--- config.mk ---
export PLATFORM = asap7
export DESIGN_NAME = harry_hazard_monitor
export DESIGN_NICKNAME = d
export VERILOG_FILES = /design/src/rtl/pitfall_pkg.sv /design/src/rtl/hazard_box_check.sv /design/src/rtl/harry_hazard_monitor.sv
export SDC_FILE = /design/constraint.sdc
export NUM_CORES = 1
export LEC_CHECK = 0
export BUFFER_PORTS_ARGS = -buffer_cell BUFx2_ASAP7_75t_R
export CAP_MARGIN = 10
export CORE_MARGIN = 3
export CORE_UTILIZATION = 45
export CORNER = BC
export CTS_CLUSTER_DIAMETER = 20
export CTS_CLUSTER_SIZE = 20
export DETAILED_ROUTE_END_ITERATION = 16
export PLACE_DENSITY = 0.78
export SETUP_SLACK_MARGIN = 15.0
export SYNTH_ARGS = -nofsm -noshare
export SYNTH_HDL_FRONTEND = slang
export SYNTH_SLANG_ARGS = --single-unit
--- constraint.sdc ---
# times in ps, capacitances in fF
create_clock -name frame_clk -period 470 [get_ports frame_clk]
set_input_delay 0 -clock frame_clk [delete_from_list [all_inputs] [get_ports frame_clk]]
set_output_delay 0 -clock frame_clk [all_outputs]
set_load 1 [all_outputs]
--- src/rtl/pitfall_pkg.sv ---
// ============================================================================
//  Module      : pitfall_pkg
//  Description : Shared types, screen constants and box-bound helpers for the
//                Pitfall hazard path.
//  Revision    : 1.0 - initial release
// ============================================================================
`default_nettype none

package pitfall_pkg;

  localparam int COORD_W  = 10;
  localparam int SCREEN_W = 640;
  localparam int SCREEN_H = 480;
  localparam int CNT_W    = 16;

  typedef enum logic [1:0] {
    ST_ALIVE     = 2'd0,
    ST_DYING     = 2'd1,
    ST_RESPAWN   = 2'd2,
    ST_GAME_OVER = 2'd3
  } hazard_state_t;

  // Lower box edge, clamped at 0 when the extent reaches past the origin.
  function automatic logic [COORD_W-1:0] lo_bound(
    input logic [COORD_W-1:0] c,
    input logic [COORD_W-1:0] s
  );
    logic [COORD_W:0] d;
    d = {1'b0, c} - {1'b0, s};
    return d[COORD_W] ? '0 : d[COORD_W-1:0];
  endfunction

  // Upper box edge, saturated at the top of the coordinate range.
  function automatic logic [COORD_W-1:0] hi_bound(
    input logic [COORD_W-1:0] c,
    input logic [COORD_W-1:0] s
  );
    logic [COORD_W:0] d;
    d = {1'b0, c} + {1'b0, s};
    return d[COORD_W] ? '1 : d[COORD_W-1:0];
  endfunction

endpackage

`default_nettype wire

--- src/rtl/hazard_box_check.sv ---
// ============================================================================
//  Module      : hazard_box_check
//  Description : Combinational clamp-and-compare of Harry's box against the
//                pit span and the log box.
//  Revision    : 1.0 - initial release
// ============================================================================
`default_nettype none

module hazard_box_check
  import pitfall_pkg::*;
#(
  parameter int LOG_HW = 8,
  parameter int LOG_HH = 8
) (
  input  logic [COORD_W-1:0] i_x,
  input  logic [COORD_W-1:0] i_y,
  input  logic [COORD_W-1:0] i_sx,
  input  logic [COORD_W-1:0] i_sy,
  input  logic               i_pit_en,
  input  logic [COORD_W-1:0] i_pit_x0,
  input  logic [COORD_W-1:0] i_pit_x1,
  input  logic [COORD_W-1:0] i_pit_y,
  input  logic               i_log_en,
  input  logic [COORD_W-1:0] i_log_x,
  input  logic [COORD_W-1:0] i_log_y,
  output logic               o_pit_hit,
  output logic               o_log_hit
);

  localparam logic [COORD_W-1:0] c_log_hw = COORD_W'(LOG_HW);
  localparam logic [COORD_W-1:0] c_log_hh = COORD_W'(LOG_HH);

  logic [COORD_W-1:0] w_x_lo, w_x_hi, w_y_lo, w_y_hi;
  logic [COORD_W-1:0] w_lx_lo, w_lx_hi, w_ly_lo, w_ly_hi;

  assign w_x_lo  = lo_bound(i_x, i_sx);
  assign w_x_hi  = hi_bound(i_x, i_sx);
  assign w_y_lo  = lo_bound(i_y, i_sy);
  assign w_y_hi  = hi_bound(i_y, i_sy);

  assign w_lx_lo = lo_bound(i_log_x, c_log_hw);
  assign w_lx_hi = hi_bound(i_log_x, c_log_hw);
  assign w_ly_lo = lo_bound(i_log_y, c_log_hh);
  assign w_ly_hi = hi_bound(i_log_y, c_log_hh);

  // Harry falls only when his whole width sits inside the pit span.
  assign o_pit_hit = i_pit_en
                   && (i_pit_x0 <= w_x_lo)
                   && (w_x_hi   <= i_pit_x1)
                   && (w_y_hi   >= i_pit_y);

  assign o_log_hit = i_log_en
                   && (w_x_lo <= w_lx_hi) && (w_x_hi >= w_lx_lo)
                   && (w_y_lo <= w_ly_hi) && (w_y_hi >= w_ly_lo);

endmodule

`default_nettype wire

--- src/rtl/harry_hazard_monitor.sv ---
// ============================================================================
//  Module      : harry_hazard_monitor
//  Description : Per-frame hazard FSM owning lives, score, the death sequence
//                and the post-respawn invulnerability window.
//  Revision    : 1.0 - initial release
// ============================================================================
`default_nettype none

module harry_hazard_monitor
  import pitfall_pkg::*;
#(
  parameter int START_LIVES   = 3,
  parameter int SCORE_INIT    = 2000,
  parameter int LOG_PENALTY   = 1,
  parameter int DEATH_FRAMES  = 90,
  parameter int INVULN_FRAMES = 60,
  parameter int LOG_HW        = 8,
  parameter int LOG_HH        = 8
) (
  input  logic               frame_clk,
  input  logic               Reset,
  input  logic [COORD_W-1:0] HarryX,
  input  logic [COORD_W-1:0] HarryY,
  input  logic [COORD_W-1:0] HarryS_X,
  input  logic [COORD_W-1:0] HarryS_Y,
  input  logic               new_level,
  input  logic               pit_en,
  input  logic [COORD_W-1:0] PitX0,
  input  logic [COORD_W-1:0] PitX1,
  input  logic [COORD_W-1:0] PitY,
  input  logic               log_en,
  input  logic [COORD_W-1:0] LogX,
  input  logic [COORD_W-1:0] LogY,
  output logic               harry_death,
  output logic               freeze,
  output logic [1:0]         lives,
  output logic [15:0]        score,
  output logic               game_over,
  output logic               invuln
);

  localparam logic [1:0]       c_lives_init = 2'(START_LIVES);
  localparam logic [15:0]      c_score_init = 16'(SCORE_INIT);
  localparam logic [15:0]      c_penalty    = 16'(LOG_PENALTY);
  localparam logic [CNT_W-1:0] c_death_last = CNT_W'(DEATH_FRAMES - 1);
  localparam logic [CNT_W-1:0] c_invuln     = CNT_W'(INVULN_FRAMES);

  hazard_state_t    r_state, w_state_nx;
  logic [1:0]       r_lives, w_lives_nx;
  logic [15:0]      r_score, w_score_nx;
  logic [CNT_W-1:0] r_death_cnt, w_death_cnt_nx;
  logic [CNT_W-1:0] r_inv_cnt, w_inv_cnt_nx;
  logic             w_pit_hit, w_log_hit, w_invuln;

  hazard_box_check #(
    .LOG_HW (LOG_HW),
    .LOG_HH (LOG_HH)
  ) u_box (
    .i_x      (HarryX),
    .i_y      (HarryY),
    .i_sx     (HarryS_X),
    .i_sy     (HarryS_Y),
    .i_pit_en (pit_en),
    .i_pit_x0 (PitX0),
    .i_pit_x1 (PitX1),
    .i_pit_y  (PitY),
    .i_log_en (log_en),
    .i_log_x  (LogX),
    .i_log_y  (LogY),
    .o_pit_hit(w_pit_hit),
    .o_log_hit(w_log_hit)
  );

  assign w_invuln = (r_inv_cnt != '0);

  always_comb begin
    w_state_nx     = r_state;
    w_lives_nx     = r_lives;
    w_score_nx     = r_score;
    w_death_cnt_nx = r_death_cnt;
    w_inv_cnt_nx   = r_inv_cnt;
    case (r_state)
      ST_ALIVE: begin
        if (w_invuln) w_inv_cnt_nx = r_inv_cnt - 1'b1;
        // A level transition masks both hazards for its frame.
        if (!new_level) begin
          if (w_pit_hit && !w_invuln) begin
            w_state_nx     = ST_DYING;
            w_lives_nx     = (r_lives != 2'd0) ? r_lives - 2'd1 : 2'd0;
            w_death_cnt_nx = '0;
          end else if (w_log_hit && !w_invuln) begin
            w_score_nx = (r_score >= c_penalty) ? r_score - c_penalty : 16'd0;
          end
        end
      end
      ST_DYING: begin
        if (r_death_cnt == c_death_last) begin
          w_state_nx = (r_lives == 2'd0) ? ST_GAME_OVER : ST_RESPAWN;
        end else begin
          w_death_cnt_nx = r_death_cnt + 1'b1;
        end
      end
      ST_RESPAWN: begin
        w_state_nx   = ST_ALIVE;
        w_inv_cnt_nx = c_invuln;
      end
      ST_GAME_OVER: begin
        w_state_nx = ST_GAME_OVER;
      end
      default: begin
        w_state_nx = ST_ALIVE;
      end
    endcase
  end

  always_ff @(posedge frame_clk) begin
    if (Reset) begin
      r_state     <= ST_ALIVE;
      r_lives     <= c_lives_init;
      r_score     <= c_score_init;
      r_death_cnt <= '0;
      r_inv_cnt   <= '0;
    end else begin
      r_state     <= w_state_nx;
      r_lives     <= w_lives_nx;
      r_score     <= w_score_nx;
      r_death_cnt <= w_death_cnt_nx;
      r_inv_cnt   <= w_inv_cnt_nx;
    end
  end

  assign harry_death = (r_state == ST_RESPAWN);
  assign freeze      = (r_state == ST_DYING) || (r_state == ST_GAME_OVER);
  assign game_over   = (r_state == ST_GAME_OVER);
  assign invuln      = w_invuln;
  assign lives       = r_lives;
  assign score       = r_score;

endmodule

`default_nettype wire

* Word-level counts from Yosys, hierarchy flattened *
Index checks and enable logic that the tools add are counted.

storage, ports and cells
  register bits = 52
  input port bits = 95
  output and inout port bits = 22
  logic and storage cells = 79

cells by class
  add/sub/neg operators = 12
  order comparisons = 8
  equality and inequality tests = 9
  muxes and demuxes = 21
  bitwise operators = 2
  reduce and logical (&&, ||, !) cells = 22

operators by type and width
  cell                                                  count
  two-way mux 10 bit                                    8
  two-way mux 16 bit                                    5
  case mux 16 bit (2 select lines)                      2
  less-or-equal comparator 10 bit                       4
  subtractor 16 x 1 -> 16 bit, second input constant    2
  >= comparator 10 bit                                  3
  adder 10 x 10 -> 11 bit                               2
  adder 10 x 4 -> 11 bit, second input constant         2
  subtractor 10 x 10 -> 11 bit                          2
  subtractor 10 x 4 -> 11 bit, second input constant    2
  adder 16 x 1 -> 16 bit, second input constant         1
  equality test 16 x 7 -> 1 bit, second input constant  1
  >= comparator 16 x 1 -> 1 bit, second input constant  1
  nonzero test 16 bit                                   1
  inequality test 2 bit, second input constant          5
  logical AND 1 bit                                     9
  two-way mux 2 bit                                     4
  case mux 2 bit (4 select lines)                       1
  AND reduction 4 bit                                   2
  AND reduction 3 bit                                   2
  nonzero test 2 bit                                    3
  equality test 2 bit, second input constant            2
  logical NOT 2 bit                                     2
  equality test 2 x 1 -> 1 bit, second input constant   1
  other kinds (6)                                       7

* Logic depth before layout (Yosys ltp) *
  depth in word-level cells = 10
  gate-level depth with buffers = 19
  mapped depth without buffers = 18

* By module *
Synthesis repeated with hierarchy kept, for this count alone.

second synthesis, totals
  cell total of the unflattened synthesis = 961
  area total of the unflattened synthesis = 110.764 sq um

by module, submodules not included
  module                times used  cells an instance  area an instance (sq um)  seq. area each (sq um)
  hazard_box_check      1           659                70.451                    0.000
  harry_hazard_monitor  1           302                40.314                    15.163

* Worst setup path after synthesis *
No wires, ideal clock.

  path type = input -> register
  start point = input port HarryS_X[0]
  end point = register r_score[11] (netlist: score[11])
  setup time = 15.2 ps
  arrival = 386.1 ps
  data required time = 454.8 ps
  path slack = 68.7 ps
  stages on the path = 18
  path buffers = 2
  path through = BUFx3 > INVx1 > NOR2x1 > FAx1 > OR2x2 > AO221x1 > AO32x2 > AO32x1 > XOR2x2 > OR2x2 > XOR2x2 > OA211x2 > AO32x1 > OR4x2 > AND5x2 > BUFx6f > NAND3x1 > OA211x2

between the ends
  longest elaborated chain between the ends = 9
  elaborated cells on any way between the ends = 19
  those cells by class = add/sub (2); order compare (4); mux (2); bitwise (1); reduce/logical (10)

RTL lines
  element                                                    RTL line                                            text
  start, declared                                            harry_hazard_monitor.sv:24                          input logic [COORD_W-1:0] HarryS_X,
  subtractor 10 x 10 -> 11 bit                               pitfall_pkg.sv:29                                   d = {1'b0, c} - {1'b0, s};
  two-way mux 10 bit                                         pitfall_pkg.sv:30                                   return d[COORD_W] ? '0 : d[COORD_W-1:0];
  less-or-equal comparator 10 bit, on equally long branches  hazard_box_check.sv:53, hazard_box_check.sv:48
  logical AND 1 bit, on equally long branches                hazard_box_check.sv:53, hazard_box_check.sv:48
  logical AND 1 bit, on equally long branches                hazard_box_check.sv:53, hazard_box_check.sv:49
  logical AND 1 bit, on equally long branches                hazard_box_check.sv:54, hazard_box_check.sv:50
  logical AND 1 bit, on equally long branches                hazard_box_check.sv:54, harry_hazard_monitor.sv:87
  logical AND 1 bit / NOT 1 bit (equally long branches)      --
  AND reduction 4 bit (no line) *                            --
  end signal, assigned                                       harry_hazard_monitor.sv:120                         r_score <= c_score_init;
  end signal, assigned                                       harry_hazard_monitor.sv:126                         r_score <= w_score_nx;
  end, declared                                              harry_hazard_monitor.sv:50                          logic [15:0] r_score, w_score_nx;

Every way passes the cells marked *; elsewhere a longest branch is shown, timed or not.
A chain may end at the register's enable or synchronous reset.

* Worst setup path after layout *
  start point = register r_inv_cnt[0]
  end point = register r_score[1] (netlist: score[1])

between the ends
  longest elaborated chain between the ends = 5
  elaborated cells on any way between the ends = 6
  those cells by class = bitwise (1); reduce/logical (5)

RTL lines
  element                          RTL line                                                text
  start, declared                  harry_hazard_monitor.sv:52                              logic [CNT_W-1:0] r_inv_cnt, w_inv_cnt_nx;
  start signal, assigned           harry_hazard_monitor.sv:128                             r_inv_cnt <= w_inv_cnt_nx;
  nonzero test 16 bit *            harry_hazard_monitor.sv:74                              assign w_invuln = (r_inv_cnt != '0);
  logical NOT 1 bit *              harry_hazard_monitor.sv:87, harry_hazard_monitor.sv:91
  logical AND 1 bit                harry_hazard_monitor.sv:87                              if (w_pit_hit && !w_invuln) begin
  NOT 1 bit (no line)              --
  AND reduction 4 bit (no line) *  --

Marked as above.

==> summary.txt <==
Run status
  • Run status: finished, final reports clean

Synth
  • Syn nets: 1170
  • Synthesized flop and latch total: 52
  • Count leader, synth: INVx1
  • Largest cells by area after synthesis: DFFHQNx1 (13%), AO21x1 (7.5%), XNOR2x2 (5.0%)
  • Synth Cell Area: 120.8 µm²
  • Synth top area share: 12.55%
  • Top FF cell, synth: DFFHQNx1
  • Synth cell count leaders: INVx1 (113), AO21x1 (103), AND2x2 (66)
  • Post-synthesis sequential area ratio: 12.55%
  • Synth area leader: DFFHQNx1
  • Post-Syn Area per Cell: 0.1130 µm²
  • Number of warnings issued by yosys: 1
  • Synth Instances: 1069
  • Synth async-reset ratio: 0%
  • Synth cell types: 48

Setup path
  • Critical Path AT: 444 ps
  • Critical path cell sequence: AND3x1 -> AND2x2 -> AND4x1 -> AND3x1 -> AND2x2 -> AND5x1 -> AND5x1 -> AND4x1 -> AO22x1 -> AND5x2 -> AND5x1 -> OR2x2
  • CP Class: reg -> reg
  • Slowest stage delay, CP: 47 ps
  • Critical path fanouts, max: 12
  • Required @ worst endpoint: 508 ps
  • Crit path top cell by count: AND5x1
  • Crit path max-delay cell type: DFFHQNx1
  • Crit. End Element: flop
  • Worst reg-to-reg setup slack: 64 ps
  • Critical Path Start Type: flop

Power
  • Logic pwr share: 66.9%
  • P_leak: 83.67 nW
  • Sw Ratio: 42.88%
  • Worst vdd ir: 5388 µV
  • Clk pwr share: 9.4%
  • PwrDens: 8052 mW/mm²
  • Int Power: 597.4 µW
  • Reg power frac: 23.6%
  • Net Switching: 448.5 µW

Finish
  • Final #Nets: 1249
  • Layout cell share with drive strength beyond 1: 38.90%
  • Final Cell Area: 129.9 µm²
  • Register area: 15.16 µm²
  • # diodes: 0
  • # fillers: 1366
  • Area growth syn-to-layout: 7.518%
  • Multi-input combinational cell area: 96.85 µm²

Drt
  • First DRT Iteration DRCs: 320
  • DR WL M4: 401 µm
  • Drt wl/cell: 2.270 µm
  • DRC Markers: 0
  • Routed length on M2: 1012 µm
  • Top layer reached by signal wires: M5
  • First-pass DRT Iterations: 4
  • WL final: 2876 µm
  • DR WL M3: 1342 µm
  • Drt via density: 8.043
  • Post-route antenna net violation count: 0
  • Via count: 10190

Placed design
  • Placed Area: 128.9 µm²
  • Final GP Congestion: 0.5686
  • # port buffers: 116
  • Hpwl dp: 2408 µm

CTS
  • CTS root buf: BUFx4
  • CTS buffer count: 5
  • Clock transition at path regs: 22 ps
  • Post-CTS Setup Inserts: 0
  • CTS Hold Bufs: 1
  • Worst-Skew Late Latency: 45 ps
  • Max H-tree Level: 2
  • TritonCTS clock tree: built
  • PostCTS Resize Cnt: 0
  • Clock Path Buffers: 2
  • CTS sink count: 52

Global route
  • First-pass GRT wire length: 4496 µm
  • Largest net degree at the start of global routing: 40
  • Vias in the first global route: 9015
  • Gr usage total: 6.536%
  • Overflow left after global routing: 0

Timing
  • Worst Tran Pin Value: 154.4 ps
  • Post-Route Hold Slack: 4.753 ps
  • Endpoints failing hold: 0
  • Final period util: 86.30%
  • Max_slew headroom: 51.76%
  • RSZ-0062 raised after global routing: no
  • Tmin final: 405.6 ps
  • Max Clock Freq: 2465 MHz
  • Setup Viol. Count Final: 0
  • Slew Limit Fails: 0
  • Clk_skew: 3.745 ps
  • Final TNS setup: 0 ps

Die
  • Die ar.: 501.1 µm²
  • Die height: 22.39 µm
  • Initial core utilization: 46.51%
  • Core ar.: 259.8 µm²
  • Row cnt: 59
  • I/O pin cnt: 117
  • Die width: 22.39 µm

Job
  • Max-cap viol count: 0

Min path
  • Hold Path Class: in -> reg
## final timing paths
kind                            depth (start not counted)                        start                          end
worst max-delay path                                   12    r_inv_cnt[0]$_SDFFE_PP0P_        score[1]$_SDFFE_PP0P_
worst min-delay path                                    5                    new_level      r_state[0]$_SDFFE_PP0P_
worst max register to register                         12    r_inv_cnt[0]$_SDFFE_PP0P_        score[1]$_SDFFE_PP0P_
worst min register to register                          1  r_death_cnt[4]$_SDFFE_PP0P_  r_death_cnt[4]$_SDFFE_PP0P_
## layout by cell type, fill, tap and decap left out, types with 38 or more instances in the layout
master    synthesis  layout
BUFx2            31     118
INVx1           113     113
AO21x1          103     103
AND2x2           66      66
AND3x1           62      62
OA21x2           57      57
NAND2x1          55      55
DFFHQNx1         52      52
AOI21x1          49      49
OR3x1            42      42
NOR2x1           42      42
XNOR2x2          38      38
## critical path: cells and delay by family, from the launching register on
kind | cells | cell delay [ps]
AOI/OAI and AO/OA | 1 | 17
DFF | 1 | 47
and+or+nand+nor | 11 | 330
## flip-flops by register name (all words and copies together), names as in the netlist
| register | count |
|---|---|
| lives | 2 |
| r_death_cnt | 16 |
| r_inv_cnt | 16 |
| r_state | 2 |
| score | 16 |
## power by group through the flow
stage / Clock (mW) / Combinational, mW / Sequential [mW]
final: 0.0984 / 0.700 / 0.247
after global routing: 0.103 / 0.731 / 0.250
after CTS: 0.0991 / 0.699 / 0.247
after detailed placement: 0 / 0.697 / 0.254
after global placement: 0 / 0.692 / 0.254
after floorplan: 0 / 0.633 / 0.246
## area by class of cell
cell class	instances	area share [%]
clock buffers	7	0.6285
clock inverters	1	0.05612
inverters	113	3.805
multi-input cells	858	74.56
flip-flops and latches	52	11.67
well taps	118	2.649
repair buffers	118	6.633
## through the flow
step / util (%) / std cells / power [mW] / setup WS, ps
3_5_place_dp: 49.64 / 1258 / 0.9506 / 40.82
4_1_cts: 50.01 / 1267 / 1.045 / 67.42
2_1_floorplan: - / 1069 / 0.8795 / 68.74
5_1_grt: 50.01 / 1267 / 1.083 / 54.29
6_report: 50.01 / 1267 / 1.046 / 64.38
3_3_place_gp: 49.64 / 1258 / 0.9455 / 46.59
## kinds of logic after synthesis
| logic type | count (synthesis) | synth area share, % |
|---|---|---|
| buffers and inverters | 159 | 7.289 |
| flip-flops | 52 | 12.55 |
| adder cells (fa/ha/maj) | 36 | 4.272 |
| AND/OR/NAND/NOR | 387 | 30.93 |
| AO/OA/AOI/OAI | 371 | 36.44 |
| XOR/XNOR | 64 | 8.519 |
## metal layers
| layer | vias to the layer above | global-route usage (%) |
|---|---|---|
| M1 | 4040 | - |
| M7 | - | 0 |
| M6 | 0 | 0 |
| M5 | 0 | 1.610 |
| M2 | 5439 | 14.47 |
| M4 | 86 | 2.998 |
| M3 | 625 | 12.66 |
Power figures use the tool's default switching activity.
